## config.mk

```make
export PLATFORM = asap7
export DESIGN_NAME = sram_rr_arbiter
export DESIGN_NICKNAME = d
export VERILOG_FILES = /design/src/rtl/sram_rr_arbiter_pkg.sv /design/src/rtl/sram_rr_arbiter_rr_pick.sv /design/src/rtl/sram_rr_arbiter.sv
export SDC_FILE = /design/constraint.sdc
export NUM_CORES = 1
export LEC_CHECK = 0
export BUFFER_PORTS_ARGS = -buffer_cell BUFx2_ASAP7_75t_R
export CAP_MARGIN = 20
export CORE_MARGIN = 1
export CORE_UTILIZATION = 27
export CORNER = TC
export DETAILED_ROUTE_END_ITERATION = 6
export PLACE_DENSITY = 0.89
export SLEW_MARGIN = 20
export SYNTH_ARGS = -nofsm -noshare
export SYNTH_HDL_FRONTEND = slang
export SYNTH_SLANG_ARGS = --single-unit
```

## constraint.sdc

```tcl
# times in ps, capacitances in fF
create_clock -name clk -period 190 [get_ports clk]
set_clock_uncertainty 20 [all_clocks]
set_input_delay 9.5 -clock clk [delete_from_list [all_inputs] [get_ports clk]]
set_output_delay 9.5 -clock clk [all_outputs]
set_load 5 [all_outputs]
```

## src/rtl/sram_rr_arbiter_pkg.sv

```systemverilog
// Shared definitions for the SRAM-like round-robin arbiter.
// Holds the FSM state encoding and the SRAM transfer size codes.
package sram_rr_arbiter_pkg;

    typedef enum logic [1:0] {
        ST_IDLE = 2'd0,
        ST_ADDR = 2'd1,
        ST_DATA = 2'd2
    } state_t;

    localparam logic [1:0] SIZE_BYTE = 2'd0;
    localparam logic [1:0] SIZE_HALF = 2'd1;
    localparam logic [1:0] SIZE_WORD = 2'd2;

endpackage

```

## src/rtl/sram_rr_arbiter_rr_pick.sv

```systemverilog
// Combinational round-robin picker.
// Returns the first set request at or after the pointer, wrapping past the last channel.
module sram_rr_arbiter_rr_pick #(
    parameter int N_CH = 2,
    parameter int IW   = $clog2(N_CH)
) (
    input  logic [N_CH-1:0] i_req,
    input  logic [IW-1:0]   i_ptr,
    output logic [IW-1:0]   o_idx,
    output logic            o_valid
);

    logic [IW-1:0] w_cand;

    // Scan from the farthest offset down so the nearest requester wins last
    always_comb begin
        o_idx   = '0;
        o_valid = 1'b0;
        w_cand  = '0;
        for (int off = N_CH - 1; off >= 0; off--) begin
            w_cand = IW'((int'(i_ptr) + off) % N_CH);
            if (i_req[w_cand]) begin
                o_idx   = w_cand;
                o_valid = 1'b1;
            end
        end
    end

endmodule

```

## src/rtl/sram_rr_arbiter.sv

```systemverilog
// Round-robin arbiter muxing N_CH SRAM-like masters onto one SRAM-like slave.
// One transaction in flight at a time; the grant is held from ADDR entry to DATA exit.
module sram_rr_arbiter
    import sram_rr_arbiter_pkg::*;
#(
    parameter int N_CH = 2,
    parameter int AW   = 32,
    parameter int DW   = 32
) (
    input  logic               clk,
    input  logic               reset,
    input  logic [N_CH-1:0]    m_req,
    input  logic [N_CH-1:0]    m_wr,
    input  logic [2*N_CH-1:0]  m_size,
    input  logic [AW*N_CH-1:0] m_addr,
    input  logic [DW*N_CH-1:0] m_wdata,
    output logic [N_CH-1:0]    m_addr_ok,
    output logic [N_CH-1:0]    m_data_ok,
    output logic [DW-1:0]      m_rdata,
    output logic               s_req,
    output logic               s_wr,
    output logic [1:0]         s_size,
    output logic [AW-1:0]      s_addr,
    output logic [DW-1:0]      s_wdata,
    input  logic               s_addr_ok,
    input  logic               s_data_ok,
    input  logic [DW-1:0]      s_rdata,
    output logic               busy,
    output logic               err_stray
);

    localparam int IW = $clog2(N_CH);

    state_t        r_state;
    logic [IW-1:0] r_grant;
    logic [IW-1:0] r_rr_ptr;
    logic          r_err_stray;

    logic [IW-1:0] w_pick_idx;
    logic          w_pick_valid;
    logic          w_grant_req;

    sram_rr_arbiter_rr_pick #(
        .N_CH (N_CH),
        .IW   (IW)
    ) u_rr_pick (
        .i_req   (m_req),
        .i_ptr   (r_rr_ptr),
        .o_idx   (w_pick_idx),
        .o_valid (w_pick_valid)
    );

    assign w_grant_req = m_req[r_grant];

    // rr_ptr only advances on a completed transaction, so a withdrawn master keeps its turn
    always_ff @(posedge clk) begin
        if (reset) begin
            r_state     <= ST_IDLE;
            r_grant     <= '0;
            r_rr_ptr    <= '0;
            r_err_stray <= 1'b0;
        end else begin
            r_err_stray <= s_data_ok && (r_state != ST_DATA);
            case (r_state)
                ST_IDLE: begin
                    if (w_pick_valid) begin
                        r_grant <= w_pick_idx;
                        r_state <= ST_ADDR;
                    end
                end
                ST_ADDR: begin
                    if (!w_grant_req) begin
                        r_state <= ST_IDLE;
                    end else if (s_addr_ok) begin
                        r_state <= ST_DATA;
                    end
                end
                ST_DATA: begin
                    if (s_data_ok) begin
                        r_rr_ptr <= (r_grant == IW'(N_CH - 1)) ? '0 : r_grant + 1'b1;
                        r_state  <= ST_IDLE;
                    end
                end
                default: r_state <= ST_IDLE;
            endcase
        end
    end

    // Downstream fields and handshake pulses are steered only toward the granted channel
    always_comb begin
        s_req     = 1'b0;
        s_wr      = 1'b0;
        s_size    = '0;
        s_addr    = '0;
        s_wdata   = '0;
        m_addr_ok = '0;
        m_data_ok = '0;
        m_rdata   = '0;
        case (r_state)
            ST_ADDR: begin
                s_req              = w_grant_req;
                s_wr               = m_wr[r_grant];
                s_size             = m_size[2*int'(r_grant) +: 2];
                s_addr             = m_addr[AW*int'(r_grant) +: AW];
                s_wdata            = m_wdata[DW*int'(r_grant) +: DW];
                m_addr_ok[r_grant] = s_addr_ok & w_grant_req;
            end
            ST_DATA: begin
                m_data_ok[r_grant] = s_data_ok;
                if (s_data_ok) begin
                    m_rdata = s_rdata;
                end
            end
            default: ;
        endcase
    end

    assign busy      = (r_state != ST_IDLE);
    assign err_stray = r_err_stray;

endmodule

```

==> flow_summary.ini, run 1 <==
[power_and_ir_drop]
max-vdd-ir-drop_mv = 2.14
power.leakage_nw = 80.4
p_per_area_nw_per_um2 = 9060

[cells_and_area]
seq_area_um2 = 1.46
multi_input_area_um2 = 17.6
fin_nets = 629
fillCellCount = 276
drive_gt1_share_pct = 95.0
fin_cells = 518
syn_to_final_growth_pct = 174
diodes = 0

[global_routing]
grt_first_pass_wirelength_mm = 1.73
grt_max_degree = 30
track_usage_pct = 12.3
grt.overflow.total = 0
grt_pass1_vias = 3457

[sta]
hold_violations = 0
layout_min_cycle_time_ps = 267
rsz0062_at_grt = yes
tightestPinTransition_ps = 44.7
holdWs_ps = 1.85
setup_tns_ps = -7565
setup_viol = 110
fmax_mhz = 3750
layout_worst_path_cycle_share_pct = 140
max-slew-margin-rel_pct = 86.0
drv_slew = 0
setup_slack_ps = -76.6

[run]
drv_cap = 0

[detailed_routing]
wl_mm = 1.19
wl_m4_um = 181
post_drt_wl_per_cell_um = 2.30
antenna_left = 0
drt-m2-wl_um = 309
wl_m3_um = 531
drc_errors = 0
first_pass_iters = 3
vias = 3236
vias_per_cell = 6.25
drtIter0Drc = 42

[yosys]
netlist_area_um2 = 19.8
synthTopCellsByCount = AO22x2 (60), AND2x2 (36), INVx1 (9), BUFx2 (8), AO22x1 (7)
syn_nets = 330
synth_xor_area_share_pct = 0
yosys.area.top_type_share_pct = 44.2
synth_comb_area_leader = compound AO/OA/AOI/OAI gates
yosysMostFrequentCell = AO22x2
ys_seq_area_share_pct = 7.36
syn_avg_cell_area_um2 = 0.125
synth_simple_gate_area_share_pct = 22.5
async_flop_share_pct = 0
yosysWarningCount = 1
yosys.cell_types.count = 18
synthFlopType = DFFHQNx1
synth_compound_area_share_pct = 54.6
synth_area_leaders = AO22x2 (44%), AND2x2 (16%), BUFx12f (8.0%), DFFHQNx1 (7.4%), AO22x1 (4.6%)
synth_adder_area_share_pct = 0
syn_inst = 158
synth_top_cell_by_area = AO22x2
ys_ff_latch = 5

[clock_tree]
clkTransAtPathRegs_ps = 13
ctsHtreeMaxLevel = 1
clockBufferDepth = 2
cts_buffers = 3
cts.sinks = 5
clk_latency_ps = 36
cts_root_buffer = BUFx2
cts_tree = done

[placed_design]
dp_hpwl_um = 900
post-place-cells = 496
gp_congestion = 0.630
port_buffers = 277

[outcome]
violations = negative setup slack
status = finished, violations left

[floorplanning]
core_um2 = 71.4
ioPinCount = 278
start_util_pct = 27.7
die_area_um2 = 112
die_w_um = 10.6
fp-row-count = 31
fp.dieH_um = 10.6

[worst_setup_path]
path_class = reg -> out
cp-start-kind = flip-flop
endpoint_kind = primary output
crit_required_ps = 161
worstPathArrival_ps = 237
path_max_fanout = 29

[min_path]
hold_class = in -> reg
-- routing by layer --
metal | global-route usage [%] | part of all wire (%) | vias to the layer above
M5 | 9.35 | 13 | 12
M1 | - | - | 1196
M6 | 1.29 | 0.92 | 6
M2 | 18.5 | 26 | 1513
M4 | 7.67 | 15 | 160
M7 | 0 | 0 | -
M3 | 24.4 | 45 | 349
-- cells in the final DEF, fill, tap and decap left out, drive strengths merged --
master,n
INV,11
DFFHQN,5
NAND2,3
AND3,6
BUF,316
OA21,2
AOI221,1
AND2,36
OA211,4
AO21,3
AO22,67
NOR2,2
-- power by group --
| group | internal (mW) | switching, mW |
|---|---|---|
| Sequential | 0.0345 | 0.00178 |
| Combinational | 0.235 | 0.186 |
| Clock | 0.0211 | 0.0133 |
-- path summary, 6_finish.rpt --
path                                  end  slack, ps               startpoint  cells past startpoint
setup reg to reg  r_state[0]$_SDFFE_PP0P_        -37  r_state[1]$_SDFFE_PP0P_                      7
hold reg to reg     r_rr_ptr$_SDFFE_PP0P_         60    r_rr_ptr$_SDFFE_PP0P_                      2
hold / removal    r_state[1]$_SDFFE_PP0P_          2                    reset                      4
setup / recovery               s_wdata[1]        -77  r_state[1]$_SDFFE_PP0P_                      5
-- logic make-up after synthesis --
kind of cell | count (synthesis)
AND/OR/NAND/NOR | 47
buffers and inverters | 29
AO/OA/AOI/OAI | 77
flip-flops | 5
-- worst max-delay path, stage by stage, from the launching register on --
cell,delay [ps]
DFFHQNx1,54
BUFx3,25
AND3x4,35
BUFx12f,25
AO22x1,31
BUFx3,24
-- registers in the layout (all words and copies together) (netlist names) --
name and cells:
r_state 2, r_grant 1, r_rr_ptr 1, err_stray 1
-- cell type report --
type	instances	area share, %
well taps	62	3.33
repair buffers	312	60.0
flip-flops and latches	5	2.69
multi-input cells	124	32.4
clock buffers	4	0.537
inverters	11	1.07
-- metrics by stage --
step | power, mW | worst slack, ps | area (um2) | utilization [%]
after detailed placement | 0.350 | -42.8 | 42.9 | 60.1
after global placement | 0.347 | -36.3 | 42.9 | 60.1
after floorplan | 0.235 | -26.6 | 22.2 | -
after CTS | 0.474 | -72.8 | 53.1 | 74.4
final | 0.492 | -76.6 | 54.3 | 76.0
after global routing | 0.505 | -80.9 | 54.3 | 76.0
-- repair_timing --
| action | 4_1_cts | 5_1_grt |
|---|---|---|
| endpoints found under the setup margin | 109 | 110 |
| hold endpoints to repair | 3 | 0 |
| gates resized for setup | 320 | 31 |
| hold buffers | 3 | 0 |
| gates cloned | 4 | 2 |
| setup buffers | 9 | 3 |
| pin swaps | 23 | 22 |
No activity file was read; power rests on OpenSTA's default activity.
==> run 2: changes to the inputs <==
--- a/config.mk
+++ b/config.mk
@@ -6,12 +6,12 @@
 export NUM_CORES = 1
 export LEC_CHECK = 0
 export BUFFER_PORTS_ARGS = -buffer_cell BUFx2_ASAP7_75t_R
-export CAP_MARGIN = 20
+export CAP_MARGIN = 30
 export CORE_MARGIN = 1
-export CORE_UTILIZATION = 27
+export CORE_UTILIZATION = 30
 export CORNER = TC
 export DETAILED_ROUTE_END_ITERATION = 6
-export PLACE_DENSITY = 0.89
+export PLACE_DENSITY = 0.93
 export SLEW_MARGIN = 20
 export SYNTH_ARGS = -nofsm -noshare
 export SYNTH_HDL_FRONTEND = slang
==> constraint.sdc (replaced) <==
# times in ps, capacitances in fF
create_clock -name clk -period 330 [get_ports clk]
set_clock_uncertainty 20 [all_clocks]
set_input_delay 16.5 -clock clk [delete_from_list [all_inputs] [get_ports clk]]
set_output_delay 16.5 -clock clk [all_outputs]
set_load 5 [all_outputs]
==> run 2 against run 1 <==
Effect of this change: clock-buffer cell count did not move; register-to-register slack improved by 130 ps; core utilization fell by 13 points; the flow still finishes with violations (negative setup slack); die area fell by 8.2%; sequential share of layout area rose by 1.0 points; sequential power fell by 40%.
==> flow_summary.ini, run 2 (synthesis gave the netlist of run 1 again) <==
[outcome]
status = finished, violations left
violations = negative setup slack

[cells_and_area]
postLayoutCellArea_um2 = 39.8
largest-register = r_state
largest_register_ffs = 2
fillCellCount = 335
drive_gt1_share_pct = 92.7
most-common-layout-cells = BUFx2 (283), AO22x2 (61), AND2x2 (36)
fin_nets = 597
final_core_utilization_pct = 63.2
syn_to_final_growth_pct = 101
diodes = 0
layout_commonest_cell = BUFx2

[power_and_ir_drop]
p_per_area_nw_per_um2 = 5270
power.leakage_nw = 41.9
sw_frac_of_total_pct = 47.4
p_int_mw = 0.110
p_seq_share_pct = 10.5
max-vdd-ir-drop_mv = 1.32
pwr-share-comb_pct = 80.1
p_clk_share_pct = 9.4
switchingPower_mw = 0.0994

[clock_tree]
clkTransAtPathRegs_ps = 13
cts_root_buffer = BUFx2
clockBufferDepth = 2
cts_tree = done
cts_buffers = 3
cts.sinks = 5
postCtsSetupBuffers = 0
ctsHtreeMaxLevel = 1
clk_latency_ps = 36

[placed_design]
port_buffers = 277
placed_cell_area_um2 = 39.1
post-place-ws_ps = 52.5
gp_congestion = 0.719
dp_hpwl_um = 877

[global_routing]
grt.busiest_layer = M3
track_usage_pct = 11.1
grt.overflow.total = 0
grtUsagem2_pct = 18.1
use_m4_pct = 8.88
m3_usage_pct = 20.0
grt_pass1_vias = 3142
grt_first_pass_wirelength_mm = 1.46
grt_max_degree = 69

[floorplanning]
die_area_um2 = 102
start_util_pct = 31.4
ioPinCount = 278
die_w_um = 10.1
core_um2 = 63.0
fp-row-count = 29
fp.dieH_um = 10.1

[detailed_routing]
drtIter0Drc = 46
post_drt_wl_per_cell_um = 2.06
drc_errors = 0
wl_um = 992
vias = 2986
antenna_left = 0
first_pass_iters = 4
vias_per_cell = 6.20

[worst_setup_path]
slowest_stage = DFFHQNx1
cp_top_family = flip-flops
crit_required_ps = 294
worstPathArrival_ps = 300
path_buf_inv = 2
path_class = reg -> out
cp_cell_sequence = INVx2, AND3x4, AO22x2, BUFx2
path_max_fanout = 68
slowest_delay_ps = 70
endpoint_kind = primary output
cp-start-kind = flip-flop

[sta]
tightestPinTransition_ps = 147
setup_tns_ps = -126
setup_slack_ps = -6.69
layout_min_cycle_time_ps = 337
layout_worst_path_cycle_share_pct = 102
drv_slew = 0
hold_violations = 0
rsz0062_at_grt = no
fmax_mhz = 2970
setup_viol = 35
max-slew-margin-rel_pct = 54.0

[run]
drv_cap = 0

[min_path]
hold_class = in -> reg
-- run 2: worst paths after layout --
kind                                              start  slack (ps)  depth (start not counted)                    end
worst min register to register    r_rr_ptr$_SDFFE_PP0P_          57                          2  r_rr_ptr$_SDFFE_PP0P_
worst min-delay path                          s_data_ok           2                          2   err_stray$_SDFF_PP0_
worst max-delay path            r_state[0]$_SDFFE_PP0P_          -7                          4            s_wdata[19]
worst max register to register  r_state[1]$_SDFFE_PP0P_          91                          4  r_rr_ptr$_SDFFE_PP0P_
-- run 2: area by class of cell --
class	instances	area, um2	share of cell area (%)
tap	58	1.69	4.25
multi-input combinational	125	15.5	38.9
sequential	5	1.47	3.70
inverter	11	0.510	1.28
timing repair buffer	279	20.3	51.1
clock buffer	4	0.292	0.733
-- run 2: metal layers --
metal	wire, um	share of wire, %
M3	389	39
M2	253	26
M5	151	15
M6	0	0
M4	196	20
M7	0	0
-- run 2: through the flow --
stage	instances	hold WS, ps	power (mW)
2_1_floorplan	158	-5.39	0.132
3_3_place_gp	475	14.4	0.187
3_5_place_dp	475	14.3	0.189
4_1_cts	481	2.85	0.209
5_1_grt	482	1.86	0.216
6_report	482	2.27	0.210
-- run 2: power groups by stage --
| stage | Combinational, mW | Sequential [mW] | Clock, mW |
|---|---|---|---|
| floorplan | 0.110 | 0.0216 | 0 |
| global placement | 0.165 | 0.0222 | 0 |
| detailed placement | 0.167 | 0.0222 | 0 |
| CTS | 0.168 | 0.0218 | 0.0196 |
| global route | 0.174 | 0.0221 | 0.0206 |
| finish | 0.168 | 0.0219 | 0.0197 |
-- run 2: what timing repair did --
action,CTS,global route
hold buffers,2,0
setup endpoints to repair,0,42
resized for setup,0,3
hold endpoints to repair,2,0
==> run 3: changes to the inputs <==
--- a/config.mk
+++ b/config.mk
@@ -5,7 +5,7 @@
 export SDC_FILE = /design/constraint.sdc
 export NUM_CORES = 1
 export LEC_CHECK = 0
-export BUFFER_PORTS_ARGS = -buffer_cell BUFx2_ASAP7_75t_R
+export BUFFER_PORTS_ARGS = -buffer_cell BUFx3_ASAP7_75t_R
 export CAP_MARGIN = 30
 export CORE_MARGIN = 1
 export CORE_UTILIZATION = 30
==> run 3 against run 2 <==
Effect of this change: the flow still finishes with violations (negative setup slack); first-iteration DRC count increased by 87%; flip-flop and latch count unchanged; final cell count increased by 0.21%; global-route usage increased by 0.42 points; register-to-register slack got worse by 5 ps; combinational power increased by 14%; total power increased by 11%; critical path type unchanged.
==> flow_summary.ini, run 3 (synthesis gave the netlist of run 1 again) <==
[sta]
layout_worst_path_cycle_share_pct = 100
drv_slew = 0
rsz0062_at_grt = no
hold_violations = 0
fmax_mhz = 3020
setup_viol = 12
tightestPinTransition_ps = 147
holdWs_ps = 2.80
layout_min_cycle_time_ps = 331
setup_slack_ps = -1.49
max-slew-margin-rel_pct = 54.0

[global_routing]
grt_pass1_vias = 3156
grt_max_degree = 69
track_usage_pct = 11.5
grt.overflow.total = 0
grt_first_pass_wirelength_mm = 1.49

[cells_and_area]
layout_commonest_cell = BUFx3
fillCellCount = 319
most-common-layout-cells = BUFx3 (277), AO22x2 (60), AND2x2 (36)
drive_gt1_share_pct = 92.2
largest_register_ffs = 2
fin_nets = 598
largest-register = r_state
diodes = 0
syn_to_final_growth_pct = 121

[floorplanning]
die_area_um2 = 102
fp-row-count = 29
fp.dieH_um = 10.1
ioPinCount = 278
core_um2 = 63.0
start_util_pct = 31.4
die_w_um = 10.1

[worst_setup_path]
crit_required_ps = 294
path_max_fanout = 68
endpoint_kind = primary output
cp_cell_sequence = INVx2, AND3x4, AO22x2, BUFx3
slowest_stage = DFFHQNx1
slowest_delay_ps = 70
worstPathArrival_ps = 295
path_class = reg -> out
cp-start-kind = flip-flop

[clock_tree]
cts.sinks = 5
clk_latency_ps = 36
cts_root_buffer = BUFx2
cts_resized = 0
cts_tree = done
cts_buffers = 3
postCtsSetupBuffers = 0
ctsHtreeMaxLevel = 1
clkTransAtPathRegs_ps = 13
clockBufferDepth = 2

[detailed_routing]
vias_per_cell = 6.03
antenna_left = 0
wl_um = 995
drc_errors = 0
first_pass_iters = 3
post_drt_wl_per_cell_um = 2.06
vias = 2912
drtIter0Drc = 86

[placed_design]
port_buffers = 277
gp_congestion = 0.654
dp_hpwl_um = 888
post-place-ws_ps = 56.6

[outcome]
violations = negative setup slack
status = finished, violations left

[run]
drv_cap = 0

[power_and_ir_drop]
max-vdd-ir-drop_mv = 1.17
power.leakage_nw = 53.5
p_per_area_nw_per_um2 = 5310

[min_path]
hold_class = in -> reg
==> run 3: power by group <==
group | total, mW | internal [mW] | switching, mW
clock network | 0.0198 | 0.0121 | 0.00764
registers | 0.0219 | 0.0199 | 0.00200
logic | 0.191 | 0.100 | 0.0903
total | 0.233 | 0.132 | 0.100
==> run 3: worst paths after layout <==
path / depth (start not counted) / start / endpoint / slack (ps)
worst max-delay path: 4 / r_state[0]$_SDFFE_PP0P_ / s_wdata[6] / -1
worst min-delay path: 4 / s_addr_ok / r_state[1]$_SDFFE_PP0P_ / 3
worst max register to register: 4 / r_state[1]$_SDFFE_PP0P_ / r_rr_ptr$_SDFFE_PP0P_ / 86
worst min register to register: 2 / r_rr_ptr$_SDFFE_PP0P_ / r_rr_ptr$_SDFFE_PP0P_ / 58
==> run 3: layout make-up <==
class / count / area (um2) / share of cell area (%)
Clock buffer: 4 / 0.292 / 0.666
Sequential cell: 5 / 1.46 / 3.33
Multi-Input combinational cell: 125 / 15.4 / 35.1
Inverter: 11 / 0.510 / 1.17
Tap cell: 58 / 1.69 / 3.86
Timing Repair Buffer: 280 / 24.5 / 55.9
==> run 3: through the flow <==
stage / setup TNS [ps] / cell area (um2) / utilization (%) / std cells / power, mW
floorplan: 0 / 19.8 / - / 158 / 0.132
global placement: 0 / 43.2 / 68.5 / 475 / 0.211
detailed placement: 0 / 43.2 / 68.5 / 475 / 0.212
CTS: 0 / 43.7 / 69.3 / 482 / 0.233
global route: 0 / 43.8 / 69.5 / 483 / 0.240
finish: -9.91 / 43.8 / 69.5 / 483 / 0.233
==> run 3: timing repair <==
item | in CTS | in global routing
hold endpoints to repair | 3 | 0
endpoints found under the setup margin | 0 | 22
hold buffers | 3 | 0
==> run 3: routing by layer <==
layer / vias to the layer above / track usage [%] / wire, um
M6: 0 / 0 / 0
M5: 2 / 9.68 / 156
M4: 161 / 11.1 / 208
M7: - / 0 / 0
M2: 1280 / 16.7 / 247
M1: 1136 / - / -
M3: 333 / 20.4 / 383
==> run 3: critical path: cells and delay by family, from the launching register on <==
kind / cells / cell delay [ps]
flip-flops: 1 / 70
AO/OA/AOI/OAI: 1 / 53
AND/OR/NAND/NOR: 1 / 57
buffers and inverters: 2 / 48
